The PDK used here is IHP SG13G2 with a modified .lib file: the timing, capacitance and power values were changed, while the .lef, .gds and wire RC files are unchanged. All results below are for the modified .lib, and differ from what the original PDK gives.

## config.mk

```make
export PLATFORM = ihp-sg13g2
export DESIGN_NAME = sync_fifo_flags
export DESIGN_NICKNAME = d
export VERILOG_FILES = /design/src/rtl/sync_fifo_pkg.sv /design/src/rtl/fifo_mem.sv /design/src/rtl/sync_fifo_flags.sv
export SDC_FILE = /design/constraint.sdc
export NUM_CORES = 1
export LEC_CHECK = 0
export BUFFER_PORTS_ARGS = -buffer_cell sg13g2_buf_1
export CAP_MARGIN = 10
export CORE_MARGIN = 20
export CORE_UTILIZATION = 40
export CTS_CLUSTER_DIAMETER = 80
export DETAILED_ROUTE_END_ITERATION = 7
export HOLD_SLACK_MARGIN = 0.15
export LIB_FILES = /design/modified/sg13g2_stdcell_typ_1p20V_25C.lib
export PLACE_DENSITY = 0.68
export SLEW_MARGIN = 20
export SYNTH_ARGS = -nofsm -noshare
export SYNTH_HDL_FRONTEND = slang
export SYNTH_HIERARCHICAL = 1
export SYNTH_SLANG_ARGS = --single-unit
```

## constraint.sdc

```tcl
create_clock -name clk -period 1.4 [get_ports clk]
set_input_delay 0.28 -clock clk [delete_from_list [all_inputs] [get_ports clk]]
set_output_delay 0.28 -clock clk [all_outputs]
set_load 0.02 [all_outputs]
```

## src/rtl/sync_fifo_pkg.sv

```systemverilog
// Shared constants for the flagged synchronous FIFO: read-mode selectors and
// the occupancy-counter width helper.
package sync_fifo_pkg;

  localparam int FIFO_STD  = 0;
  localparam int FIFO_FWFT = 1;

  // Occupancy must represent 0..DEPTH inclusive, hence one bit wider than the address
  function automatic int count_width(input int addr_width);
    return addr_width + 1;
  endfunction

endpackage

```

## src/rtl/fifo_mem.sv

```systemverilog
// DEPTH x DATA_WIDTH storage array: synchronous write port, asynchronous read port.
// Contents are intentionally never reset.
module fifo_mem #(
  parameter int DATA_WIDTH = 6,
  parameter int ADDR_WIDTH = 4
) (
  input  logic                  clk,
  input  logic                  wr_en,
  input  logic [ADDR_WIDTH-1:0] wr_addr,
  input  logic [DATA_WIDTH-1:0] wr_data,
  input  logic [ADDR_WIDTH-1:0] rd_addr,
  output logic [DATA_WIDTH-1:0] rd_data
);

  logic [DATA_WIDTH-1:0] mem_r [2**ADDR_WIDTH];

  // Write port
  always_ff @(posedge clk) begin
    if (wr_en) begin
      mem_r[wr_addr] <= wr_data;
    end
  end

  assign rd_data = mem_r[rd_addr];

endmodule

```

## src/rtl/sync_fifo_flags.sv

```systemverilog
// Synchronous FIFO with registered occupancy count, full/empty/almost flags,
// sticky overflow/underflow errors and selectable standard or FWFT read mode.
module sync_fifo_flags
  import sync_fifo_pkg::*;
#(
  parameter int DATA_WIDTH    = 6,
  parameter int ADDR_WIDTH    = 4,
  parameter int AFULL_THRESH  = (2**ADDR_WIDTH) - 2,
  parameter int AEMPTY_THRESH = 2,
  parameter int FWFT          = FIFO_STD
) (
  input  logic                  clk,
  input  logic                  rst,
  input  logic [DATA_WIDTH-1:0] data_in,
  input  logic                  write_enable,
  input  logic                  read_enable,
  input  logic                  err_clr,
  output logic [DATA_WIDTH-1:0] data_out,
  output logic                  fifo_full,
  output logic                  fifo_empty,
  output logic                  almost_full,
  output logic                  almost_empty,
  output logic [ADDR_WIDTH:0]   fill_count,
  output logic                  overflow,
  output logic                  underflow
);

  localparam int DEPTH = 2**ADDR_WIDTH;
  localparam int CW    = count_width(ADDR_WIDTH);

  if (!((AEMPTY_THRESH < AFULL_THRESH) && (AFULL_THRESH <= DEPTH))) begin : g_bad_params
    $error("sync_fifo_flags: need AEMPTY_THRESH < AFULL_THRESH <= DEPTH");
  end

  logic [CW-1:0]         wr_ptr_r;
  logic [CW-1:0]         rd_ptr_r;
  logic [CW-1:0]         count_r;
  logic [CW-1:0]         count_nxt_s;
  logic                  full_r;
  logic                  empty_r;
  logic                  afull_r;
  logic                  aempty_r;
  logic                  ovf_r;
  logic                  udf_r;
  logic                  wr_acc_s;
  logic                  rd_acc_s;
  logic                  ovf_set_s;
  logic                  udf_set_s;
  logic [DATA_WIDTH-1:0] mem_rdata_s;

  // Accept/reject decisions and next occupancy
  always_comb begin
    rd_acc_s    = read_enable & ~empty_r;
    wr_acc_s    = write_enable & (~full_r | rd_acc_s);
    ovf_set_s   = write_enable & ~wr_acc_s;
    udf_set_s   = read_enable & empty_r;
    count_nxt_s = count_r;
    case ({wr_acc_s, rd_acc_s})
      2'b10:   count_nxt_s = count_r + CW'(1);
      2'b01:   count_nxt_s = count_r - CW'(1);
      default: count_nxt_s = count_r;
    endcase
  end

  // Pointers, occupancy, flags (decoded from the next count so they stay aligned with fill_count) and sticky errors
  always_ff @(posedge clk) begin
    if (rst) begin
      wr_ptr_r <= {CW{1'b0}};
      rd_ptr_r <= {CW{1'b0}};
      count_r  <= {CW{1'b0}};
      full_r   <= 1'b0;
      empty_r  <= 1'b1;
      afull_r  <= 1'b0;
      aempty_r <= 1'b1;
      ovf_r    <= 1'b0;
      udf_r    <= 1'b0;
    end else begin
      if (wr_acc_s) begin
        wr_ptr_r <= wr_ptr_r + CW'(1);
      end
      if (rd_acc_s) begin
        rd_ptr_r <= rd_ptr_r + CW'(1);
      end
      count_r  <= count_nxt_s;
      full_r   <= (count_nxt_s == CW'(DEPTH));
      empty_r  <= (count_nxt_s == {CW{1'b0}});
      afull_r  <= (count_nxt_s >= CW'(AFULL_THRESH));
      aempty_r <= (count_nxt_s <= CW'(AEMPTY_THRESH));
      ovf_r    <= ovf_set_s | (ovf_r & ~err_clr);
      udf_r    <= udf_set_s | (udf_r & ~err_clr);
    end
  end

  fifo_mem #(
    .DATA_WIDTH(DATA_WIDTH),
    .ADDR_WIDTH(ADDR_WIDTH)
  ) u_mem (
    .clk    (clk),
    .wr_en  (wr_acc_s),
    .wr_addr(wr_ptr_r[ADDR_WIDTH-1:0]),
    .wr_data(data_in),
    .rd_addr(rd_ptr_r[ADDR_WIDTH-1:0]),
    .rd_data(mem_rdata_s)
  );

  if (FWFT == FIFO_FWFT) begin : g_fwft
    assign data_out = mem_rdata_s;
  end else begin : g_std
    logic [DATA_WIDTH-1:0] dout_r;
    // Registered read data, refreshed only on an accepted pop
    always_ff @(posedge clk) begin
      if (rst) begin
        dout_r <= {DATA_WIDTH{1'b0}};
      end else if (rd_acc_s) begin
        dout_r <= mem_rdata_s;
      end
    end
    assign data_out = dout_r;
  end

  // Pointer wrap bits only disambiguate full vs empty; occupancy is tracked separately
  logic unused_ptr_msb_s;
  assign unused_ptr_msb_s = wr_ptr_r[ADDR_WIDTH] ^ rd_ptr_r[ADDR_WIDTH];

  assign fill_count   = count_r;
  assign fifo_full    = full_r;
  assign fifo_empty   = empty_r;
  assign almost_full  = afull_r;
  assign almost_empty = aempty_r;
  assign overflow     = ovf_r;
  assign underflow    = udf_r;

endmodule

```

## ihp-sg13g2_excerpts/config.mk

```make
# Excerpt of ihp-sg13g2/config.mk
# A value set with ?= is a default, which the design's own settings replace.
export DONT_USE_CELLS += \
sg13g2_lgcp_1 \
sg13g2_sighold \
sg13g2_slgcp_1 \
sg13g2_dfrbp_2
export CORE_MARGIN ?= 17.5
export PLACE_DENSITY ?= 0.65
export MIN_ROUTING_LAYER    ?= Metal2
export MAX_ROUTING_LAYER    ?= Metal5
```

## ihp-sg13g2_excerpts/tech.lef

```lef
# Excerpt of ihp-sg13g2/lef/sg13g2_tech.lef
LAYER Metal1
  TYPE ROUTING ;
  DIRECTION HORIZONTAL ;
  PITCH 0.42 ;
  WIDTH 0.16 ;
END Metal1
LAYER Metal2
  TYPE ROUTING ;
  DIRECTION VERTICAL ;
  PITCH 0.48 ;
  WIDTH 0.20 ;
END Metal2
LAYER Metal3
  TYPE ROUTING ;
  DIRECTION HORIZONTAL ;
  PITCH 0.42 ;
  WIDTH 0.20 ;
END Metal3
LAYER Metal4
  TYPE ROUTING ;
  DIRECTION VERTICAL ;
  PITCH 0.48 ;
  WIDTH 0.20 ;
END Metal4
LAYER Metal5
  TYPE ROUTING ;
  DIRECTION HORIZONTAL ;
  PITCH 0.42 ;
  WIDTH 0.20 ;
END Metal5
# Excerpt of ihp-sg13g2/lef/sg13g2_stdcell.lef
SITE CoreSite
  CLASS CORE ;
  SIZE 0.48 BY 3.78 ;
END CoreSite
```

## ihp-sg13g2_excerpts/setRC.tcl

```tcl
# Excerpt of ihp-sg13g2/setRC.tcl
# Resistance in kohm and capacitance in pF, per um of wire. Final timing uses extracted values instead.
set_layer_rc -layer Metal2 -resistance 2.53519E-03 -capacitance 1.69121E-04
set_layer_rc -layer Metal3 -resistance 1.54329E-03 -capacitance 1.82832E-04
set_layer_rc -layer Metal4 -resistance 6.31424E-04 -capacitance 1.66454E-04
set_layer_rc -layer Metal5 -resistance 6.84051E-04 -capacitance 8.57431E-05
set_wire_rc -signal -resistance 2.07259E-03 -capacitance 1.73072E-04
set_wire_rc -clock -resistance 2.48603E-03 -capacitance 1.44812E-04
```

## ihp-sg13g2_excerpts/modified/cells.lib

```liberty
/* modified .lib: these are not the original PDK's values */
/* An excerpt, not the whole library; the values are the modified ones that the flow read. Cells:
   for some kinds of gate, the type with the most instances after synthesis. Some cells of the worst
   setup path after layout are included. Delay tables are given for some arcs of that path, cut to
   the rows and columns near its slews and loads. Of an arc's conditions, only those that set its
   delay on the path are kept. Further tables are examples, with their first few index points only.
   Everything else is left out. */
/* /design/modified/sg13g2_stdcell_typ_1p20V_25C.lib (modified) */
library (sg13g2_stdcell_typ_1p20V_25C) {
  delay_model : table_lookup;
  capacitive_load_unit (1,pf);
  leakage_power_unit : "1pW";
  time_unit : "1ns";
  voltage_unit : "1V";
  nom_voltage : 1.2;
  power_lut_template (POWER_7x7ds1) {
    variable_1 : input_transition_time;
    variable_2 : total_output_net_capacitance;
  }
  lu_table_template (TIMING_DELAY_7x7ds1) {
    variable_1 : input_net_transition;
    variable_2 : total_output_net_capacitance;
  }
  power_lut_template (passive_POWER_7x1ds1) {
    variable_1 : input_transition_time;
  }
  cell (sg13g2_a21oi_1) {
    area : 9.072;
    cell_leakage_power : 116.767;
    pin (Y) {
      direction : "output";
      function : "!((A1*A2)+B1)";
    }
    pin (A1) {
      direction : "input";
      capacitance : 0.00268239;
    }
    pin (A2) {
      direction : "input";
      capacitance : 0.00271405;
    }
    pin (B1) {
      direction : "input";
      capacitance : 0.00256168;
    }
  }
  cell (sg13g2_a221oi_1) {
    area : 14.5152;
    pin (Y) {
      direction : "output";
      function : "!((A1*A2)+(B1*B2)+C1)";
      timing () {
        related_pin : "A2";
        timing_sense : negative_unate;
        timing_type : combinational;
        when : "(A1 * B1 * !B2 * !C1)";
        cell_rise (TIMING_DELAY_7x7ds1) {
          index_1 ("0.0186, 0.0966");
          index_2 ("0.001, 0.0234");
          values ( \
            "0.119807, 0.321462", \
            "0.150377, 0.353301" \
          );
        }
      }
    }
    pin (A1) {
      direction : "input";
      capacitance : 0.00264023;
    }
    pin (A2) {
      direction : "input";
      capacitance : 0.0026722;
    }
    pin (B1) {
      direction : "input";
      capacitance : 0.00260283;
    }
    pin (B2) {
      direction : "input";
      capacitance : 0.00268833;
    }
    pin (C1) {
      direction : "input";
      capacitance : 0.00254175;
    }
  }
  cell (sg13g2_and2_1) {
    area : 9.072;
    cell_leakage_power : 100.455;
    pin (X) {
      direction : "output";
      function : "(A*B)";
      timing () {
        related_pin : "A";
        timing_sense : positive_unate;
        timing_type : combinational;
        cell_rise (TIMING_DELAY_7x7ds1) {
          index_1 ("0.0186, 0.0966");
          index_2 ("0.001, 0.0234, 0.039");
          values ( \
            "0.0510491, 0.104013, 0.137664", \
            "0.0758351, 0.129549, 0.163141" \
          );
        }
      }
    }
    pin (A) {
      direction : "input";
      capacitance : 0.00226288;
    }
    pin (B) {
      direction : "input";
      capacitance : 0.00225715;
    }
  }
  cell (sg13g2_buf_1) {
    area : 7.2576;
    cell_leakage_power : 118.039;
    pin (X) {
      direction : "output";
      function : "A";
      timing () {
        related_pin : "A";
        timing_sense : positive_unate;
        timing_type : combinational;
        cell_rise (TIMING_DELAY_7x7ds1) {
          index_1 ("0.0186, 0.0966");
          index_2 ("0.001, 0.0234");
          values ( \
            "0.0621261, 0.144144", \
            "0.103718, 0.186535" \
          );
        }
      }
    }
    pin (A) {
      direction : "input";
      capacitance : 0.00264817;
    }
  }
  cell (sg13g2_dfrbpq_1) {
    area : 48.9888;
    cell_leakage_power : 576.883;
    pin (Q) {
      direction : "output";
      function : "IQ";
      timing () {
        related_pin : "CLK";
        timing_sense : non_unate;
        timing_type : rising_edge;
        cell_rise (TIMING_DELAY_7x7ds1) {
          index_1 ("0.0186, 0.0966, 0.174");
          index_2 ("0.001, 0.0234");
          values ( \
            "0.112545, 0.15952", \
            "0.139596, 0.186985", \
            "0.158077, 0.20538" \
          );
        }
      }
    }
    pin (CLK) {
      direction : "input";
      capacitance : 0.00299125;
      internal_power () {
        rise_power (passive_POWER_7x1ds1) {
          index_1 ("0.0186, 0.0966");
          values ( \
            "0.0140294, 0.0135388" \
          );
        }
      }
    }
    pin (D) {
      direction : "input";
      capacitance : 0.00153319;
    }
    pin (RESET_B) {
      direction : "input";
      capacitance : 0.00549359;
    }
    ff (IQ,IQN) {
      clear : "RESET_B'";
      clocked_on : "CLK";
      next_state : "D";
    }
  }
  cell (sg13g2_inv_1) {
    area : 5.4432;
    cell_leakage_power : 70.5636;
    pin (Y) {
      direction : "output";
      function : "!(A)";
      timing () {
        related_pin : "A";
        timing_sense : negative_unate;
        timing_type : combinational;
        cell_rise (TIMING_DELAY_7x7ds1) {
          index_1 ("0.0186, 0.0966");
          index_2 ("0.001, 0.0234");
          values ( \
            "0.0246776, 0.101876", \
            "0.0478001, 0.152855" \
          );
        }
      }
    }
    pin (A) {
      direction : "input";
      capacitance : 0.00283878;
    }
  }
  cell (sg13g2_mux2_1) {
    area : 18.144;
    cell_leakage_power : 165.047;
    pin (X) {
      direction : "output";
      function : "(!S*A0)+(S*A1)";
      timing () {
        related_pin : "A0";
        timing_sense : positive_unate;
        timing_type : combinational;
        cell_rise (TIMING_DELAY_7x7ds1) {
          index_1 ("0.0186, 0.0966");
          index_2 ("0.001, 0.0234, 0.039");
          values ( \
            "0.0637652, 0.120764, 0.156591", \
            "0.0924288, 0.149696, 0.185601" \
          );
        }
      }
      internal_power () {
        related_pin : "S";
        rise_power (POWER_7x7ds1) {
          index_1 ("0.0186, 0.0966, 0.174");
          index_2 ("0.001, 0.0234");
          values ( \
            "0.00825986, 0.00860621", \
            "0.00817674, 0.00850552", \
            "0.00814835, 0.0084127" \
          );
        }
      }
    }
    pin (A0) {
      direction : "input";
      capacitance : 0.0030308;
    }
    pin (A1) {
      direction : "input";
      capacitance : 0.00314422;
    }
    pin (S) {
      direction : "input";
      capacitance : 0.00550484;
    }
  }
  cell (sg13g2_nand2_1) {
    area : 7.2576;
    cell_leakage_power : 56.0595;
    pin (Y) {
      direction : "output";
      function : "!(A*B)";
      internal_power () {
        related_pin : "B";
        rise_power (POWER_7x7ds1) {
          index_1 ("0.0186, 0.0966");
          index_2 ("0.001, 0.0234");
          values ( \
            "0.00141943, 0.00152679", \
            "0.00130842, 0.00142773" \
          );
        }
      }
    }
    pin (A) {
      direction : "input";
      capacitance : 0.00291479;
    }
    pin (B) {
      direction : "input";
      capacitance : 0.0030079;
    }
  }
  cell (sg13g2_nand2b_1) {
    area : 9.072;
    pin (Y) {
      direction : "output";
      function : "!(!A_N*B)";
      timing () {
        related_pin : "B";
        timing_sense : negative_unate;
        timing_type : combinational;
        cell_fall (TIMING_DELAY_7x7ds1) {
          index_1 ("0.0186, 0.0966, 0.174");
          index_2 ("0.001, 0.0234, 0.039");
          values ( \
            "0.0420195, 0.147082, 0.218073", \
            "0.0678977, 0.186442, 0.25846", \
            "0.0837227, 0.220702, 0.296309" \
          );
        }
      }
    }
    pin (A_N) {
      direction : "input";
      capacitance : 0.0022646;
    }
    pin (B) {
      direction : "input";
      capacitance : 0.00305562;
    }
  }
  cell (sg13g2_nor2_1) {
    area : 7.2576;
    cell_leakage_power : 73.8019;
    pin (Y) {
      direction : "output";
      function : "!(A+B)";
    }
    pin (A) {
      direction : "input";
      capacitance : 0.00395288;
    }
    pin (B) {
      direction : "input";
      capacitance : 0.00379478;
    }
  }
  cell (sg13g2_nor4_1) {
    area : 10.8864;
    pin (Y) {
      direction : "output";
      function : "!(A+B+C+D)";
      timing () {
        related_pin : "C";
        timing_sense : negative_unate;
        timing_type : combinational;
        cell_rise (TIMING_DELAY_7x7ds1) {
          index_1 ("0.0966, 0.174");
          index_2 ("0.001, 0.0234");
          values ( \
            "0.167761, 0.538734", \
            "0.191195, 0.572518" \
          );
        }
      }
    }
    pin (A) {
      direction : "input";
      capacitance : 0.00388277;
    }
    pin (B) {
      direction : "input";
      capacitance : 0.0039039;
    }
    pin (C) {
      direction : "input";
      capacitance : 0.00386403;
    }
    pin (D) {
      direction : "input";
      capacitance : 0.00368237;
    }
  }
  cell (sg13g2_o21ai_1) {
    area : 9.072;
    cell_leakage_power : 108.91;
    pin (Y) {
      direction : "output";
      function : "!((A1+A2)*B1)";
      timing () {
        related_pin : "A1";
        timing_sense : negative_unate;
        timing_type : combinational;
        cell_fall (TIMING_DELAY_7x7ds1) {
          index_1 ("0.0966, 0.174, 0.3294, 0.6408");
          index_2 ("0.001, 0.0234");
          values ( \
            "0.060034, 0.144775", \
            "0.0737065, 0.169164", \
            "0.0914054, 0.20873", \
            "0.112825, 0.269336" \
          );
        }
      }
    }
    pin (A1) {
      direction : "input";
      capacitance : 0.00418072;
    }
    pin (A2) {
      direction : "input";
      capacitance : 0.00414234;
    }
    pin (B1) {
      direction : "input";
      capacitance : 0.00397994;
    }
  }
  cell (sg13g2_or2_1) {
    area : 9.072;
    cell_leakage_power : 93.0649;
    pin (X) {
      direction : "output";
      function : "(A+B)";
      timing () {
        related_pin : "A";
        timing_sense : positive_unate;
        timing_type : combinational;
        cell_rise (TIMING_DELAY_7x7ds1) {
          index_1 ("0.0186, 0.0966");
          index_2 ("0.001, 0.0234, 0.039");
          values ( \
            "0.0614397, 0.133352, 0.180694", \
            "0.101948, 0.174431, 0.22183" \
          );
        }
      }
    }
    pin (A) {
      direction : "input";
      capacitance : 0.00241938;
    }
    pin (B) {
      direction : "input";
      capacitance : 0.00225118;
    }
  }
  cell (sg13g2_tiehi) {
    area : 7.2576;
    cell_leakage_power : 42.9689;
    pin (L_HI) {
      direction : "output";
      function : "1";
    }
  }
  cell (sg13g2_xor2_1) {
    area : 14.5152;
    cell_leakage_power : 142.309;
    pin (X) {
      direction : "output";
      function : "(A^B)";
      timing () {
        related_pin : "A";
        timing_sense : non_unate;
        timing_type : combinational;
        cell_rise (TIMING_DELAY_7x7ds1) {
          index_1 ("0.0186, 0.0966");
          index_2 ("0.001, 0.0234, 0.039");
          values ( \
            "0.0593135, 0.192574, 0.283843", \
            "0.088213, 0.226005, 0.317571" \
          );
        }
      }
    }
    pin (A) {
      direction : "input";
      capacitance : 0.00626234;
    }
    pin (B) {
      direction : "input";
      capacitance : 0.00559781;
    }
  }
}
```

# results with the modified .lib
-- Use of the excerpt's cells after synthesis
- instances and area (library cell ; number ; total area (um^2)):
    dfrbpq_1 ; 121 ; 5927.6
    mux2_1 ; 97 ; 1760.0
    nand2_1 ; 25 ; 181.4
    nor2_1 ; 19 ; 137.9
    a21oi_1 ; 14 ; 127.0
    buf_1 ; 10 ; 72.6
    inv_1 ; 8 ; 43.5
    xor2_1 ; 7 ; 101.6
    o21ai_1 ; 7 ; 63.5
    a221oi_1 ; 3 ; 43.5
    nor4_1 ; 2 ; 21.8
    and2_1 ; 2 ; 18.1
    nand2b_1 ; 2 ; 18.1
    or2_1 ; 2 ; 18.1
    tiehi ; 2 ; 14.5
    types not in the excerpt (19) ; 103 ; 1904.6
    all cells ; 424 ; 10454.1

-- Worst setup path after layout, arc by arc
Extracted parasitics: loads include the wires, and delays are computed at the effective capacitance, not at the whole load.
- kind: input -> register
- input arrival: 0.2800 ns
- arc by arc (library cell ; timing arc ; edge in and out ; wire delay to the input (ns) ; input slew (ns) ; load capacitance (pF) ; arc delay (ns)):
    buf_1 ; A->X ; rise->rise ; 0.0000 ; 0.0001 ; 0.0054 ; 0.0682
    dlygate4sd3_1 ; A->X ; rise->rise ; 0.0000 ; 0.0380 ; 0.0047 ; 0.4600
    buf_2 ; A->X ; rise->rise ; 0.0000 ; 0.0506 ; 0.0390 ; 0.1622
    nand2b_1 ; B->Y ; rise->fall ; 0.0003 ; 0.1105 ; 0.0190 ; 0.1687
    nor4_1 ; C->Y ; fall->rise ; 0.0002 ; 0.1418 ; 0.0051 ; 0.2501
    o21ai_1 ; A1->Y ; rise->fall ; 0.0000 ; 0.2165 ; 0.0044 ; 0.0940
    a221oi_1 ; A2->Y ; fall->rise ; 0.0000 ; 0.0634 ; 0.0028 ; 0.1540
    a21o_1 ; A2->X ; rise->rise ; 0.0000 ; 0.1094 ; 0.0036 ; 0.1314
- arrival: 1.7694 ns
- required time: 1.8157 ns
- path slack: 0.0463 ns

# results with the modified .lib
==> flow_results.org <==
** Routing
- Initial detailed-routing violation count :: 126
- For this block, the via count after detailed routing is 3803.
- Wire segments on Metal4 add up to 220 µm in the final route.
- Before antenna repair, the detailed router went through 4 iterations.
- Routed wire length :: 18300 µm
- Dividing the detail-routed wire length by the instance count gives 27.1 µm.
- In the routed layout, each cell is associated on average with a via count of 5.64.
- Count of unresolved DRC violations after routing :: 0
- The detailed router put a total of 9830 µm of wire on Metal2.
- Post-route ant nets :: 0
- DR WL Metal3 :: 8240 µm

** Die
- The floorplan step defined a die boundary enclosing 40700 µm².
- Tap insertion was completed with 0 tapcells.
- The initial utilization of the core area, before any placement, comes to 40.8%.
- Horiz. Die Dim :: 202 µm
- I/O pin count :: 28
- Placeable core region :: 25600 µm²
- The floorplan step set the die height to 202 µm.
- After floorplanning, the core was divided into 42 placement rows.

** Global route
- The via count of the first global-routing pass came to 4212.
- Global routing consumed, over all layers together, 6.23% of the routing resources.
- The number of antenna violations at the first check in global routing came to 0.
- Entering global routing, the biggest net connects 17 pins.
- The first global-routing pass estimated 28900 µm of wire.
- Global-route congestion overflow total :: 0

** Hold path
- The worst hold path belongs to the class input pin to register.

** Timing
- Counting I/O delays and the setup requirement, the final critical path takes 1.35 ns.
- Maximum clock frequency :: 739 MHz
- Final-report hold violation count :: 0
- Between clock sinks in the finished design, the worst skew comes to 0.00836 ns.
- Setup violations remaining at the end of the flow were counted as 0.
- Measured against its own limit, the worst slew margin works out to 85.2%.
- Final-report max-slew violation count :: 0
- At the pin with the least slew margin, the transition time is 0.371 ns.
- The number of max-fanout violations in the final report came to 1.
- Post-route clock period utilization :: 96.7%
- Setup repair after global routing left no endpoint under its margin.
- Final critical-path setup slack :: 0.0463 ns

** Synthesis
- For this run, the leading register cell type out of synthesis is sg13g2_dfrbpq_1.
- The cell area that synthesis handed to floorplanning was 10500 µm².
- Yosys warning count :: 4
- Synthesis inferred 121 register bits.
- In this run, distinct cell masters in the synthesized netlist total 34.
- A synthesized cell averages 24.7 µm².
- Post-Syn Instances :: 424
- Summing the sequential cell areas from Yosys gives 56.7% of the chip area.

** Clock tree
- Clk buf depth :: 3
- The later pin in the worst-skew pair is clocked with a latency of 0.51 ns.
- After clock tree synthesis, the setup repair step added 0 buffers.
- Number of buffers inserted during clock tree synthesis :: 49
- Deepest level of the CTS H-tree :: 5
- TritonCTS clock tree :: built
- Clock tree synthesis selected as its root buffer the cell sg13g2_buf_8.
- Clock tree synthesis found a total of 121 sinks.
- Clock transition at path regs :: 0.03 ns

** Place
- The number of placed instances, taps included, is 609.
- Number of buffer cells added on primary ports :: 27
- Prior to clock tree synthesis, the placed netlist has a worst setup slack of -0.140 ns.
- Post-detail-place hpwl :: 13200 µm
- RD Place Congestion :: 0.508

** Cells and area
- # diodes :: 0
- After the flow finishes, the layout carries non-filler instances totaling 674.
- Measured on the finished design, the core utilization comes to 53.7%.
- The post-route netlist has 16.6% of its cells at a drive strength greater than 1.
- Synthesis-to-layout area growth :: 31.4%
- Final net count :: 680

** Setup path
- Of all nets on the critical path, the largest fanout is 8.
- Worst path max stage delay :: 0.46 ns
- Traced cell by cell, the critical path runs through buf_1 > dlygate4sd3_1 > buf_2 > nand2b_1 > nor4_1 > o21ai_1 > a221oi_1 > a21o_1.
- The worst setup path is launched from an input pin.
- Arr. time, crit path :: 1.77 ns
- The worst setup path is of the input pin to register kind.
- Critical-path cell with the highest stage delay :: sg13g2_dlygate4sd3_1
- STA classifies the critical path endpoint as a register.
- STA puts the critical path data required time at 1.82 ns.

** Status
- The final reports fail on fanout limit.
- The flow ran to the end, but the final reports show violations.

** Power and ir drop
- For this design the ratio of total power to cell area is 864 nW/µm².
- In this run the static leakage power is 672 nW.
- VDD sags by at most 15700 µV.

** Job
- Max-cap violations in this run came to 0.
logic make-up (layout without fill, tap and decap cells):
logic type | Yosys count | in the layout | share of synthesized area [%]
XOR/XNOR | 13 | 13 | 1.81
flip-flops | 121 | 121 | 56.7
other | 2 | 121 | 0.139
buffers and inverters | 32 | 163 | 3.14
AO/OA/AOI/OAI | 39 | 39 | 3.85
multiplexers | 121 | 121 | 25.6
AND/OR/NAND/NOR | 96 | 96 | 8.78
synth_stat cells, drive strengths merged, types with 2 or more instances:
| cell type | instances | area [µm²] |
|---|---|---|
| a21oi | 15 | 142 |
| a221oi | 3 | 43.5 |
| a22oi | 13 | 141 |
| and2 | 2 | 18.1 |
| buf | 24 | 285 |
| dfrbpq | 121 | 5930 |
| inv | 8 | 43.5 |
| mux2 | 97 | 1760 |
| mux4 | 24 | 914 |
| nand2 | 26 | 192 |
| nand2b | 6 | 76.2 |
| nand3 | 8 | 72.6 |
| nand3b | 2 | 25.4 |
| nand4 | 5 | 54.4 |
| nor2 | 28 | 236 |
| nor2b | 4 | 39.9 |
| nor3 | 10 | 142 |
| nor4 | 3 | 43.5 |
| o21ai | 7 | 63.5 |
| or2 | 2 | 18.1 |
| tiehi | 2 | 14.5 |
| xnor2 | 6 | 87.1 |
| xor2 | 7 | 102 |
report_power, final:
part,internal [mW],switching (mW)
Combinational,0.453,0.442
Clock,2.76,1.46
Sequential,6.58,0.168
Total,9.80,2.07
critical path: cells and delay by family:
kind | cells | cell delay [ns]
AOI/OAI and AO/OA | 3 | 0.37
buffers and inverters | 3 | 0.69
and+or+nand+nor | 2 | 0.42
metal layers:
| layer | vias to the layer above | share of wire [%] | GRT usage, % |
|---|---|---|---|
| Metal1 | 2047 | - | - |
| Metal3 | 51 | 45 | 10.1 |
| Metal5 | - | 0 | 0 |
| Metal4 | 0 | 1.2 | 0.0216 |
| Metal2 | 1705 | 54 | 15.4 |
final timing paths:
| kind | start | to | slack (ns) | cells after the start |
|---|---|---|---|---|
| hold / removal | data_in[0] | u_mem/mem_r[15][0]$_DFFE_PP_ | 0.19 | 3 |
| setup reg to reg | fifo_empty$_SDFF_PP1_ | u_mem/mem_r[0][1]$_DFFE_PP_ | 0.07 | 7 |
| hold reg to reg | u_mem/mem_r[2][4]$_DFFE_PP_ | u_mem/mem_r[2][4]$_DFFE_PP_ | 0.23 | 1 |
| setup / recovery | write_enable | almost_empty$_SDFF_PP1_ | 0.05 | 8 |
area by class of cell:
| class | instances | area, µm² |
|---|---|---|
| Fill cell | 1342 | 11900 |
| Sequential cell | 121 | 5930 |
| Multi-Input combinational cell | 269 | 4190 |
| Clock buffer | 56 | 1570 |
| Timing Repair Buffer | 99 | 1130 |
| Tie cell | 121 | 878 |
| Inverter | 8 | 43.5 |
metrics by stage:
stage | instance area [µm²] | setup TNS (ns) | power (mW) | hold WS (ns)
finish | 13700 | 0 | 11.9 | 0.189
detailed placement | 12000 | -5.31 | 7.69 | 0.232
global placement | 12000 | -3.36 | 7.66 | 0.229
CTS | 13700 | 0 | 11.9 | 0.165
floorplan | 11300 | -0.992 | 7.41 | 0.223
global route | 13700 | 0 | 12.2 | 0.173
flip-flops by register name, indices dropped and copies added, names as in the netlist:
| register | count |
|---|---|
| u_mem/mem_r | 96 |
| overflow | 1 |
| underflow | 1 |
| fill_count | 5 |
| wr_ptr_r | 4 |
| almost_full | 1 |
| fifo_full | 1 |
| almost_empty | 1 |
| rd_ptr_r | 4 |
| data_out | 6 |
| fifo_empty | 1 |
cells in the final DEF, fill, tap and decap left out, drive strengths merged, types with 3 or more instances in the layout:
cell	instances
xnor2	6
nor2b	4
inv	8
nor4	3
nand3	8
nor2	28
nand2b	6
a221oi	3
mux4	24
xor2	7
nand4	5
tiehi	121
nand2	26
a22oi	13
dfrbpq	121
buf	146
dlygate4sd3	9
nor3	10
mux2	97
a21oi	15
o21ai	7
repair_timing:
item                                    4_1_cts  5_1_grt
hold buffers                                  9        0
endpoints found under the setup margin        0       11
hold endpoints to repair                     14        0
resized for setup                             0        5
Power figures use the tool's default switching activity.
